===== src/rtl/lifo_pkg.sv =====
// Shared definitions for the LIFO producer/consumer slice.
//   LIFO_DATA_W  : default data word width, shared with the LIFO itself
//   prod_state_e : producer thread state encoding
package lifo_pkg;

    localparam int unsigned LIFO_DATA_W = 10;

    typedef enum logic [1:0] {
        S_IDLE  = 2'd0,
        S_WAIT  = 2'd1,
        S_WRITE = 2'd2,
        S_GAP   = 2'd3
    } prod_state_e;

endpackage


===== src/rtl/lifo_producer_sync_2ff.sv =====
// Two-flop synchronizer for a single-bit level crossing into clock_p.
//   clock_p : destination clock
//   reset   : asynchronous active-high reset, clears both flops to 0
//   d_i     : asynchronous input level
//   q_o     : synchronized level, two clock_p edges behind d_i
module sync_2ff (
    input  logic clock_p,
    input  logic reset,
    input  logic d_i,
    output logic q_o
);

    logic meta_q;
    logic sync_q;

    always_ff @(posedge clock_p or posedge reset) begin
        if (reset) begin
            meta_q <= 1'b0;
            sync_q <= 1'b0;
        end else begin
            meta_q <= d_i;
            sync_q <= meta_q;
        end
    end

    assign q_o = sync_q;

endmodule


===== src/rtl/lifo_producer.sv =====
// Producer thread for the LIFO write side.
// Takes words from a valid/ready stream, waits (bounded) for the LIFO to be
// non-full, then issues a single-cycle write strobe followed by a mandatory
// low cycle. Words that cannot be pushed within TIMEOUT cycles are dropped.
//   clock_p       : producer clock
//   reset         : asynchronous active-high reset
//   enable        : allow acceptance of new words
//   src_valid/src_data/src_ready : upstream stream
//   full          : LIFO full flag (asynchronous, synchronized internally)
//   write/datain  : LIFO write strobe and data
//   busy          : a word is in flight
//   drop          : one-cycle pulse when a word is discarded
//   written_count/drop_count : saturating statistics
module lifo_producer
    import lifo_pkg::*;
#(
    parameter int unsigned DATA_W  = LIFO_DATA_W,
    parameter int unsigned TIMEOUT = 16,
    parameter int unsigned COUNT_W = 8
) (
    input  logic               clock_p,
    input  logic               reset,
    input  logic               enable,
    input  logic               src_valid,
    input  logic [DATA_W-1:0]  src_data,
    output logic               src_ready,
    input  logic               full,
    output logic               write,
    output logic [DATA_W-1:0]  datain,
    output logic               busy,
    output logic               drop,
    output logic [COUNT_W-1:0] written_count,
    output logic [COUNT_W-1:0] drop_count
);

    localparam int unsigned TIMER_W = (TIMEOUT > 2) ? $clog2(TIMEOUT) : 1;
    localparam logic [TIMER_W-1:0] TIMER_LAST = TIMER_W'(TIMEOUT - 1);

    prod_state_e        state_q;
    logic [TIMER_W-1:0] timer_q;
    logic [DATA_W-1:0]  datain_q;
    logic               write_q;
    logic               drop_q;
    logic               busy_q;
    logic [COUNT_W-1:0] written_q;
    logic [COUNT_W-1:0] written_d;
    logic [COUNT_W-1:0] dropped_q;
    logic [COUNT_W-1:0] dropped_d;
    logic               full_s;

    sync_2ff u_full_sync (
        .clock_p (clock_p),
        .reset   (reset),
        .d_i     (full),
        .q_o     (full_s)
    );

    // Saturating next values; counters stick at all-ones.
    always_comb begin
        written_d = (written_q == '1) ? written_q : written_q + 1'b1;
        dropped_d = (dropped_q == '1) ? dropped_q : dropped_q + 1'b1;
    end

    assign src_ready = (state_q == S_IDLE) && enable && !reset;

    always_ff @(posedge clock_p or posedge reset) begin
        if (reset) begin
            state_q   <= S_IDLE;
            timer_q   <= '0;
            datain_q  <= '0;
            write_q   <= 1'b0;
            drop_q    <= 1'b0;
            busy_q    <= 1'b0;
            written_q <= '0;
            dropped_q <= '0;
        end else begin
            write_q <= 1'b0;
            drop_q  <= 1'b0;
            case (state_q)
                S_IDLE: begin
                    if (src_valid && src_ready) begin
                        datain_q <= src_data;
                        timer_q  <= '0;
                        busy_q   <= 1'b1;
                        state_q  <= S_WAIT;
                    end
                end
                S_WAIT: begin
                    // full_s is checked before the timeout, so a release seen
                    // on the last wait cycle still gets the word written.
                    if (!full_s) begin
                        write_q   <= 1'b1;
                        written_q <= written_d;
                        state_q   <= S_WRITE;
                    end else if (timer_q == TIMER_LAST) begin
                        drop_q    <= 1'b1;
                        dropped_q <= dropped_d;
                        busy_q    <= 1'b0;
                        state_q   <= S_IDLE;
                    end else begin
                        timer_q <= timer_q + 1'b1;
                    end
                end
                S_WRITE: begin
                    state_q <= S_GAP;
                end
                S_GAP: begin
                    busy_q  <= 1'b0;
                    state_q <= S_IDLE;
                end
                default: begin
                    busy_q  <= 1'b0;
                    state_q <= S_IDLE;
                end
            endcase
        end
    end

    assign write         = write_q;
    assign datain        = datain_q;
    assign busy          = busy_q;
    assign drop          = drop_q;
    assign written_count = written_q;
    assign drop_count    = dropped_q;

endmodule


===== config.mk =====
export PLATFORM = asap7
export DESIGN_NAME = lifo_producer
export DESIGN_NICKNAME = d
export VERILOG_FILES = /design/src/rtl/lifo_pkg.sv /design/src/rtl/lifo_producer_sync_2ff.sv /design/src/rtl/lifo_producer.sv
export SDC_FILE = /design/constraint.sdc
export NUM_CORES = 1
export LEC_CHECK = 0
export BUFFER_PORTS_ARGS = -buffer_cell BUFx2_ASAP7_75t_R
export CAP_MARGIN = 40
export CORE_MARGIN = 1
export CORE_UTILIZATION = 54
export CORNER = WC
export CTS_CLUSTER_SIZE = 30
export DETAILED_ROUTE_END_ITERATION = 7
export PLACE_DENSITY = 0.88
export SLEW_MARGIN = 20
export SYNTH_ARGS = -nofsm -noshare
export SYNTH_HDL_FRONTEND = slang
export SYNTH_SLANG_ARGS = --single-unit

===== constraint.sdc =====
# times in ps, capacitances in fF
create_clock -name clock_p -period 589 [get_ports clock_p]
set_input_delay 58.9 -clock clock_p [delete_from_list [all_inputs] [get_ports clock_p]]
set_output_delay 58.9 -clock clock_p [all_outputs]
set_load 0.5 [all_outputs]

Word-level counts from Yosys, hierarchy flattened
Cells that the tools add are included.
- add/sub/neg operators: 3
- equal/unequal tests: 11
- multiplexer cells: 17
- bitwise gates (word level): 3
- reductions and logical operators: 13
- operators with widths (cell ; number):
    8-bit by 1-bit adder with 8-bit output (second input constant) ; 2
    8-bit == test (second input constant) ; 2
    4-bit two-way mux ; 3
    4-bit AND reduction ; 3
    1-bit two-way mux ; 8
    2-bit case mux with 4 select lines ; 1
    4-bit case mux with 2 select lines ; 1
    2-bit two-way mux ; 3
    4-bit by 1-bit adder with 4-bit output (second input constant) ; 1
    2-bit == test (second input constant) ; 2
    4-bit == test (second input constant) ; 1
    2-bit by 1-bit != test with 1-bit output (second input constant) ; 2
    2-bit != test (second input constant) ; 2
    2-bit AND reduction ; 2
    1-bit logical AND ; 3
    3-bit != test (second input constant) ; 1
    1-bit inverter ; 3
    1-bit case mux with 3 select lines ; 1
    3-bit AND reduction ; 1
    3-bit nonzero test ; 1
    2-bit by 1-bit == test with 1-bit output (second input constant) ; 1
    2-bit zero test ; 1
    2-bit nonzero test ; 1
    1-bit zero test ; 1
- register bits after elaboration: 37
- input port bits: 15

Logic depth before layout (Yosys ltp)
Gate-level depths: netlist of the first run.
- depth in word-level cells: 6
- gate-level depth with buffers: 6

Cells and area by module
Synthesis of the first run repeated with hierarchy kept, for this count alone.
- cell total of the unflattened synthesis: 184
- area total of the unflattened synthesis: 26.652 um^2
- by module, submodules not included (module ; instances ; cells an instance ; area an instance (um^2)):
    lifo_producer ; 1 ; 178 ; 25.632
    sync_2ff ; 1 ; 6 ; 1.021

Worst setup path after synthesis of the first run
OpenSTA, ideal clock, no wires.
- path type: input -> register
- start: input reset
- end: register datain_q[0] (netlist: datain[0])
- setup time: 34.2 ps
- arrival time: 454.8 ps
- required time: 554.8 ps
- slack: 100.0 ps
- cell stages on the path: 4
- path buffers: 1
- cell sequence: INVx1 AND5x1 BUFx2 OA21x2
- longest elaborated chain between the ends: 4
- RTL lines (what ; line ; text):
    start: declaration ; lifo_producer.sv:22 ; input logic reset,
    1-bit zero test (no source line) ; n/a ;
    1-bit logical AND ; lifo_producer.sv:64 ; assign src_ready = (state_q == S_IDLE) && enable && !reset;
    1-bit logical AND ; lifo_producer.sv:81 ; if (src_valid && src_ready) begin
    2-bit AND reduction (no source line) ; n/a ;
    end signal: assignment ; lifo_producer.sv:82 ; datain_q <= src_data;
    end: declaration ; lifo_producer.sv:41 ; logic [DATA_W-1:0] datain_q;
Every way passes these cells.
A chain may end at the register's enable or synchronous reset.

Worst setup path in the final report of the first run
- start: register timer_q[1]
- end: register dropped_q[1] (netlist: drop_count[1])
- longest elaborated chain between the ends: 2
- RTL lines (what ; line ; text):
    start: declaration ; lifo_producer.sv:40 ; logic [TIMER_W-1:0] timer_q;
    start signal: assignment ; lifo_producer.sv:101 ; timer_q <= timer_q + 1'b1;
    4-bit == test ; lifo_producer.sv:95 ; end else if (timer_q == TIMER_LAST) begin
    4-bit AND reduction (no source line) ; n/a ;
    end signal: assignment ; lifo_producer.sv:97 ; dropped_q <= dropped_d;
    end: declaration ; lifo_producer.sv:47 ; logic [COUNT_W-1:0] dropped_q;
Every way passes these cells.

==> results by group, run 1 <==
Status
  • Status: completed

Detailed routing
  • Initial DRC Count: 20
  • Vias/cell: 5.67
  • Drt pass-1 iters: 3
  • M2 wire length: 153 um
  • Post-DR wirelength/cell: 1.37 um
  • WL M4: 44 um
  • Number of remaining DRC errors: 0
  • Vias: 1,757
  • M3 WL: 205 um
  • DRT Wirelength: 426 um
  • ANT nets after route: 0

Hold path
  • Hold Path Class: input port to async pin

Timing
  • Final setup fails: 0
  • Post-Route Skew: 8.75 ps
  • Final period util: 75.9%
  • RSZ-0062 raised after global routing: no
  • Tmin final: 447 ps
  • Minimum hold slack: 6.63 ps
  • Max_slew headroom: 44.1%
  • Setup TNS: 0 ps
  • Final max-slew violation count: 0
  • Maximum clock rate: 2240 MHz
  • Worst setup margin: 142 ps
  • Least-Margin Pin Slew: 179 ps
  • Final hold vios: 0

Synthesis
  • Seq/Total Area, Yosys: 54.3%
  • Synthesized area: 25.8 um2
  • Cell count after synthesis: 172
  • Post-synth top flop: DFFASRHQNx1
  • Avg Cell Area, Syn: 0.150 um2
  • Post-synthesis register bit count: 37
  • Ys async rst share: 100%
  • Synth warn: 1
  • Post-synthesis cell type count: 30

Worst setup path
  • Reg2reg setup slack: 142 ps
  • Worst EP required: 641 ps
  • FF-to-FF End: drop_count[1]
  • Crit end category: register
  • CP startpoint kind: register
  • Max FO, Critical Path: 10
  • Critical path class: register to register
  • Reg-to-Reg Start: timer_q[1]
  • CP arrival: 499 ps
  • FF-to-FF path depth: 4

Die
  • Initial Util: 55.8%
  • Overall die area: 79.5 um2
  • Die X: 8.92 um
  • Row Count: 25
  • Io pins: 45
  • Die Y: 8.92 um
  • Core outline area: 46.3 um2

Cells and area
  • Inserted Diodes: 0
  • Area grow syn2layout: 27.5%
  • Post-layout util: 71.1%
  • Share of cells above drive strength 1: 38.1%
  • Fin nets: 274
  • Post-Layout Inst Area: 32.9 um2

Power
  • Lkg Pwr: 324 nW
  • Peak supply drop: 1.07 mV
  • Pwr Density: 5620 nW/um2

Placed design
  • DPL Wire Length: 323 um
  • Cell Area, Placed: 31.7 um2
  • IO Port Bufs: 44
  • Worst slack, placed: 151 ps
  • GP Congestion: 0.495

CTS
  • CTS buffer count: 5
  • H-tree levels: 2
  • CTS root buffer: BUFx2
  • Setup repair bufs after CTS: 0
  • Clock latency on the worst-skew pair: 80 ps
  • Total clock sinks: 37
  • Max Root-Sink Buffers: 2
  • Clock transition at path regs: 55 ps
  • Cts hold-fix bufs: 2
  • CTS tree: done
  • # resized after CTS: 0

GRT
  • All-layer global routing usage: 7.08%
  • Gr ovfl total: 0
  • First-pass GRT wire length: 706 um
  • Vias in the first global route: 1,648
  • Largest net degree at the start of global routing: 39

Flow run
  • Max_cap viols: 0
-- power breakdown --
| group | switching [mW] | internal (mW) | total (mW) |
|---|---|---|---|
| Sequential | 0.0125 | 0.0731 | 0.0856 |
| Combinational | 0.0300 | 0.0361 | 0.0664 |
| Clock | 0.0194 | 0.0135 | 0.0330 |
| Total | 0.0619 | 0.123 | 0.185 |
-- metal layers --
metal | vias up | share of wire, % | global-route usage (%)
M1 | 685 | - | -
M4 | 27 | 10 | 2.94
M7 | - | 0 | 0
M5 | 0 | 5.2 | 3.41
M2 | 941 | 36 | 14.6
M6 | 0 | 0 | 0
M3 | 104 | 48 | 13.9
-- critical path, cell delays in order, from the launching register on --
cell,delay (ps)
DFFASRHQNx1,128
OR4x1,76
OR4x1,102
OR3x1,65
XNOR2x2,46
-- registers in the layout (all words and copies together) (netlist names) --
signal and cells:
u_full_sync.meta_q 1, drop_count 8, busy 1, timer_q 4, state_q 2, u_full_sync.q_o 1, datain 10, written_count 8
write 1, drop 1
-- final cells by class --
| class | instances | area (um2) |
|---|---|---|
| flip-flops and latches | 37 | 14.0 |
| fillers | 236 | 13.4 |
| multi-input cells | 89 | 9.52 |
| repair buffers | 49 | 3.83 |
| inverters | 40 | 1.76 |
| tie cells | 37 | 1.62 |
| well taps | 50 | 1.46 |
| clock buffers | 6 | 0.569 |
| clock inverters | 2 | 0.146 |
-- worst max-delay path by stage --
stage                     from             to
CTS                 timer_q[1]  drop_count[1]
global route        timer_q[1]  drop_count[1]
global placement    timer_q[1]  drop_count[3]
detailed placement  timer_q[1]  drop_count[3]
finish              timer_q[1]  drop_count[1]
floorplan                reset      datain[0]
-- synthesized netlist by cell type, types with 2 or more instances --
master       number  area share [%]
AOI21x1           3             1.4
AND3x1            3             1.0
BUFx2             2            0.56
NOR2x1            6             2.0
AND2x2            3             1.0
OR2x2            10             3.4
OR5x1             3             1.4
INVx1            40             6.8
OR3x1             7             2.4
OA22x2            2             1.1
XNOR2x2           5             3.1
DFFASRHQNx1      37              54
NAND2x1           4             1.4
OR4x2             4             1.8
OA21x2           13             5.1
OR4x1             6             2.4
OAI21x1           6             2.7
XNOR2x1           3             2.0
AO21x1            4             1.4
-- stage by stage --
stage | instances | total power, mW
2_1_floorplan | 208 | 0.133
3_3_place_gp | 298 | 0.151
3_5_place_dp | 298 | 0.153
4_1_cts | 308 | 0.185
5_1_grt | 310 | 0.192
6_report | 310 | 0.185
-- cell families after synthesis --
group | synth area share (%)
other cells | 0.169
simple gates | 19.6
xor+xnor | 5.14
flops | 54.3
buf+inv | 8.69
compound gates | 12.1
-- placed cells by master (no fill, tap or decap), drive strengths merged --
cell / netlist / final
AND3: 3 / 3
OA22: 2 / 2
AOI21: 3 / 3
AND2: 3 / 3
AND5: 1 / 1
NAND3: 1 / 1
OA21: 13 / 13
AND4: 2 / 2
OR5: 4 / 4
INV: 40 / 42
OR3: 7 / 7
OR2: 11 / 11
OA211: 1 / 1
DFFASRHQN: 37 / 37
OR4: 10 / 10
NAND2: 4 / 4
AO21: 4 / 4
OAI21: 6 / 6
NOR2: 6 / 6
TIEHI: 1 / 37
BUF: 5 / 55
XNOR2: 8 / 8
No activity file was read; power rests on OpenSTA's default activity.
==> run 2, diff against run 1 <==
Clock period 589 ps to 440 ps, I/O delays scaled along.
==> results by group, run 2 (synthesis results as in run 1) <==
Timing
  • Setup TNS: 0 ps (unchanged)
  • Max_slew headroom: 44.1% (about the same)
  • Final setup fails: 0 (unchanged)
  • Least-Margin Pin Slew: 179 ps (about the same)
  • Minimum hold slack: 13.6 ps (was 6.63 ps)
  • Maximum clock rate: 2370 MHz (was 2240 MHz)
  • Final hold vios: 0 (unchanged)
  • Final max-slew violation count: 0 (unchanged)
  • RSZ-0062 raised after global routing: no (unchanged)
  • Tmin final: 422 ps (was 447 ps)
  • Post-Route Skew: 6.91 ps (was 8.75 ps)
  • Final period util: 95.9% (was 75.9%)

Power
  • Switch share: 32.5% (was 33.5%)
  • Comb power frac: 40.0% (was 35.9%)
  • Lkg Pwr: 330 nW (was 324 nW)
  • Total power: 0.247 mW (was 0.185 mW)
  • Clock network fraction of total power: 16.1% (was 17.8%)
  • Pwr Density: 7410 nW/um2 (was 5620 nW/um2)
  • Psw: 0.0803 mW (was 0.0619 mW)
  • Sequential share of power: 44.0% (was 46.3%)
  • Peak supply drop: 2.00 mV (was 1.07 mV)
  • P_int: 0.166 mW (was 0.123 mW)

Cells and area
  • Sequential Area: 14.0 um2 (unchanged)
  • Area grow syn2layout: 29.1% (was 27.5%)
  • Inserted Diodes: 0 (unchanged)
  • Fillcell total: 248 (was 236)
  • Max reg flops: 10 (unchanged)
  • Multi-input combinational cell area: 9.52 um2 (unchanged)
  • Share of cells above drive strength 1: 39.7% (was 38.1%)
  • Fin nets: 282 (was 274)
  • Commonest non-fill, non-tap cell in the layout: BUFx2 (unchanged)
  • Final non-filler cell total: 317 (was 310)
  • Commonest cells after routing, fill and taps aside: BUFx2 (61), INVx1 (39), DFFASRHQNx1 (37), TIEHIx1 (37), OA21x2 (13) (was BUFx2 (52), INVx1 (39), DFFASRHQNx1 (37), TIEHIx1 (37), OA21x2 (13))

Detailed routing
  • M3 WL: 206 um (was 205 um)
  • Initial DRC Count: 25 (was 20)
  • Vias: 1,786 (was 1,757)
  • DRT Wirelength: 431 um (was 426 um)
  • ANT nets after route: 0 (unchanged)
  • WL M4: 41 um (was 44 um)
  • Number of remaining DRC errors: 0 (unchanged)
  • Vias/cell: 5.63 (was 5.67)
  • M2 wire length: 168 um (was 153 um)
  • Max layer used: M5 (unchanged)
  • Post-DR wirelength/cell: 1.36 um (was 1.37 um)
  • Drt pass-1 iters: 4 (was 3)

Die
  • Row Count: 25 (unchanged)
  • Io pins: 45 (unchanged)
  • Overall die area: 79.5 um2 (unchanged)
  • Core outline area: 46.3 um2 (unchanged)
  • Die Y: 8.92 um (unchanged)
  • Die X: 8.92 um (unchanged)
  • Initial Util: 55.8% (unchanged)

Worst setup path
  • CP startpoint kind: register (unchanged)
  • Most common cell on crit path: OR4x1 (unchanged)
  • Critical path class: register to register (unchanged)
  • Worst EP required: 488 ps (was 641 ps)
  • Crit end category: register (unchanged)
  • FF-to-FF path depth: 4 (unchanged)
  • Top delay family on crit path: simple AND/OR/NAND/NOR gates (unchanged)
  • CP max stage cell: DFFASRHQNx1 (unchanged)
  • CP arrival: 470 ps (was 499 ps)
  • Critical Path, Cell by Cell: OR4x1 > OR4x1 > OR3x1 > XNOR2x2 (unchanged)
  • Crit path largest cell delay: 106 ps (was 128 ps)
  • Worst Path Buf+Inv: 0 (unchanged)
  • Stages on worst setup path: 4 (unchanged)
  • Max FO, Critical Path: 10 (unchanged)

Placed design
  • GP Congestion: 0.516 (was 0.495)
  • DPL Wire Length: 324 um (was 323 um)
  • DP Cell Count: 305 (was 298)
  • IO Port Bufs: 44 (unchanged)

Flow run
  • Max_cap viols: 0 (unchanged)

CTS
  • CTS root buffer: BUFx2 (unchanged)
  • Clock transition at path regs: 48 ps (was 55 ps)
  • H-tree levels: 2 (unchanged)
  • CTS buffer count: 5 (unchanged)
  • CTS tree: done (unchanged)
  • # resized after CTS: 0 (unchanged)
  • Total clock sinks: 37 (unchanged)
  • Clock latency on the worst-skew pair: 76 ps (was 80 ps)
  • Max Root-Sink Buffers: 2 (unchanged)

GRT
  • All-layer global routing usage: 6.98% (was 7.08%)
  • Largest net degree at the start of global routing: 38 (was 39)
  • First-pass GRT wire length: 707 um (was 706 um)
  • Gr ovfl total: 0 (unchanged)
  • Vias in the first global route: 1,645 (was 1,648)

Status
  • Status: completed (unchanged)

Hold path
  • Hold Crit Depth: 3
  • Hold Path Class: input port to register (was input port to async pin)
-- run 2: cell types whose count changed in the layout (fill, tap and decap cells not counted), sizes merged --
cell,previous run,this run
INV,42,40
BUF,55,64
-- run 2: worst min-delay path: cells and delay by family --
kind	cells	cell delay, ps
buffers and inverters	3	75
-- run 2: layout make-up --
type                       instances  share of cell area (%)
sequential                        37                    42.0
multi-input combinational         89                    28.5
timing repair buffer              57                    13.1
inverter                          40                    5.29
tie                               37                    4.85
tap                               50                    4.37
clock buffer                       7                    1.84
-- run 2: timing repair --
item / 4_1_cts / 5_1_grt
hold buffers: 2 / 1
setup buffers: 0 / 0
setup endpoints to repair: 0 / 0
endpoints found under the hold margin: 1 / 6
-- run 2: stage by stage --
| stage | instance area, um2 | setup WS, ps | util, % |
|---|---|---|---|
| 5_1_grt | 33.4 | 9.35 | 72.1 |
| 6_report | 33.4 | 18.1 | 72.1 |
| 2_1_floorplan | 27.4 | 24.2 | - |
| 4_1_cts | 32.9 | 21.2 | 71.1 |
| 3_3_place_gp | 32.2 | 31.5 | 69.5 |
| 3_5_place_dp | 32.2 | 26.6 | 69.5 |
-- run 2: final timing paths --
kind / start / to / slack, ps
setup / recovery: timer_q[3] / drop_count[1] / 18
max in group asynchronous: reset / timer_q[2] / 308
setup reg to reg: timer_q[3] / drop_count[1] / 18
hold / removal: full / u_full_sync.meta_q / 14
hold reg to reg: u_full_sync.meta_q / u_full_sync.q_o / 67
min in group asynchronous: reset / datain[4] / 33
-- run 2: routing by layer --
layer	GRT usage, %	up-vias
M6	0	0
M2	15.4	976
M5	2.64	0
M4	2.73	20
M3	13.6	93
M1	-	697
M7	0	-
-- run 2: power groups by stage --
stage                     Clock [mW]  Combinational (mW)  Sequential (mW)
after CTS                     0.0402              0.0983            0.109
final                         0.0397              0.0988            0.109
after detailed placement           0              0.0975            0.111
after global placement             0              0.0965            0.111
after floorplan                    0              0.0670            0.111
after global routing          0.0427               0.104            0.110
==> run 3, diff against run 2 <==
Settings changed: CAP_MARGIN 40 to 5, CORE_UTILIZATION 54 to 40, PLACE_DENSITY 0.88 to 0.71, SETUP_SLACK_MARGIN set to 30.0.
==> results by group, run 3 (synthesis results as in run 1) <==
CTS
  • CTS buffer count: 5 (unchanged)
  • Clock transition at path regs: 52 ps (was 48 ps)
  • Total clock sinks: 37 (unchanged)
  • Clock latency on the worst-skew pair: 77 ps (was 76 ps)
  • CTS tree: done (unchanged)
  • CTS root buffer: BUFx2 (unchanged)
  • H-tree levels: 2 (unchanged)
  • Max Root-Sink Buffers: 2 (unchanged)

GRT
  • First-pass GRT wire length: 714 um (was 707 um)
  • All-layer global routing usage: 5.53% (was 6.98%)
  • Largest net degree at the start of global routing: 38 (unchanged)
  • Gr ovfl total: 0 (unchanged)
  • Vias in the first global route: 1,681 (was 1,645)

Cells and area
  • Commonest cells after routing, fill and taps aside: BUFx2 (64), INVx1 (39), DFFASRHQNx1 (37), TIEHIx1 (37), OA21x2 (13) (was BUFx2 (61), INVx1 (39), DFFASRHQNx1 (37), TIEHIx1 (37), OA21x2 (13))
  • Max reg flops: 10 (unchanged)
  • Commonest non-fill, non-tap cell in the layout: BUFx2 (unchanged)
  • Share of cells above drive strength 1: 41.0% (was 39.7%)
  • Final non-filler cell total: 329 (was 317)
  • Post-layout util: 54.3% (was 72.1%)
  • Inserted Diodes: 0 (unchanged)
  • Fin nets: 285 (was 282)
  • Area grow syn2layout: 31.6% (was 29.1%)

Power
  • Peak supply drop: 2.45 mV (was 2.00 mV)
  • Total power: 0.259 mW (was 0.247 mW)
  • Lkg Pwr: 338 nW (was 330 nW)
  • Pwr Density: 7600 nW/um2 (was 7410 nW/um2)

Detailed routing
  • ANT nets after route: 0 (unchanged)
  • Number of remaining DRC errors: 0 (unchanged)
  • M2 wire length: 174 um (was 168 um)
  • Post-DR wirelength/cell: 1.35 um (was 1.36 um)
  • DRT Wirelength: 445 um (was 431 um)
  • Max layer used: M5 (unchanged)
  • Initial DRC Count: 16 (was 25)
  • Vias: 1,819 (was 1,786)
  • M3 WL: 205 um (was 206 um)
  • WL M4: 43 um (was 41 um)
  • Drt pass-1 iters: 5 (was 4)
  • Vias/cell: 5.53 (was 5.63)

Timing
  • Setup TNS: 0 ps (unchanged)
  • Final period util: 91.1% (was 95.9%)
  • Post-Route Skew: 7.80 ps (was 6.91 ps)
  • Tmin final: 401 ps (was 422 ps)
  • Final max-slew violation count: 0 (unchanged)
  • Max_slew headroom: 43.4% (was 44.1%)
  • Least-Margin Pin Slew: 181 ps (was 179 ps)
  • Final hold vios: 0 (unchanged)
  • RSZ-0062 raised after global routing: yes (was no)
  • Maximum clock rate: 2500 MHz (was 2370 MHz)
  • Final setup fails: 0 (unchanged)
  • Minimum hold slack: 10.3 ps (was 13.6 ps)

Die
  • Core outline area: 62.6 um2 (was 46.3 um2)
  • Io pins: 45 (unchanged)
  • Initial Util: 41.3% (was 55.8%)
  • Overall die area: 101 um2 (was 79.5 um2)
  • Die Y: 10.0 um (was 8.92 um)
  • Row Count: 29 (was 25)
  • Die X: 10.0 um (was 8.92 um)

Status
  • Status: completed (unchanged)

Worst setup path
  • CP arrival: 451 ps (was 470 ps)
  • Worst EP required: 490 ps (was 488 ps)
  • Crit end category: register (unchanged)
  • Critical path class: register to register (unchanged)
  • Max FO, Critical Path: 10 (unchanged)
  • CP startpoint kind: register (unchanged)

Placed design
  • IO Port Bufs: 44 (unchanged)
  • DPL Wire Length: 334 um (was 324 um)
  • GP Congestion: 0.511 (was 0.516)
  • DP Cell Count: 313 (was 305)

Hold path
  • Hold Path Class: input port to register (unchanged)

Flow run
  • Max_cap viols: 0 (unchanged)
run 3: cell count changes in the layout (fill, tap and decap cells not counted), sizes merged:
cell | previous run | this run
BUF | 64 | 68
run 3: timing repair:
action	4_1_cts	5_1_grt
hold endpoints to repair	1	8
pin swaps	0	1
gates resized for setup	1	0
hold buffers	2	1
setup endpoints to repair	2	2
setup buffers	0	3
run 3: per-layer routing:
layer | vias up | track usage (%)
M7 | - | 0
M6 | 0 | 0
M5 | 0 | 2.47
M4 | 24 | 2.49
M3 | 98 | 10.5
M2 | 990 | 11.8
M1 | 707 | -
run 3: layout make-up:
cell class / count / area [um2]
inverters: 40 / 1.76
repair buffers: 60 / 4.52
well taps: 58 / 1.69
tie cells: 37 / 1.62
clock buffers: 8 / 0.846
flip-flops and latches: 37 / 14.0
multi-input cells: 89 / 9.54
fillers: 360 / 28.6
run 3: worst max-delay path: stages (launching register included):
cell and delay [ps]:
DFFASRHQNx1 103, OR4x1 73, OR4x2 93, OR5x1 83, XNOR2x1 20
run 3: stage by stage:
step | worst slack (ps) | area [um2]
3_3_place_gp | 34.7 | 32.4
4_1_cts | 33.8 | 33.4
5_1_grt | 29.5 | 34.0
6_report | 39.3 | 34.0
3_5_place_dp | 26.8 | 32.4
2_1_floorplan | 34.9 | 27.4
run 3: where the power goes:
group          leakage, nW  switching [mW]  internal [mW]
Sequential            81.7          0.0113         0.0978
Combinational          243          0.0460         0.0525
Clock                 14.1          0.0249         0.0257
Total                  338          0.0822          0.176
run 3: path summary, 6_finish.rpt:
path / startpoint / endpoint / slack, ps / cells after the start
worst max-delay path: timer_q[2] / drop_count[3] / 39 / 4
worst min-delay path: full / u_full_sync.meta_q / 10 / 3
worst max register to register: timer_q[2] / drop_count[3] / 39 / 4
worst min register to register: u_full_sync.meta_q / u_full_sync.q_o / 69 / 1
max in group asynchronous: reset / timer_q[3] / 273 / 6
min in group asynchronous: reset / datain[4] / 29 / 4
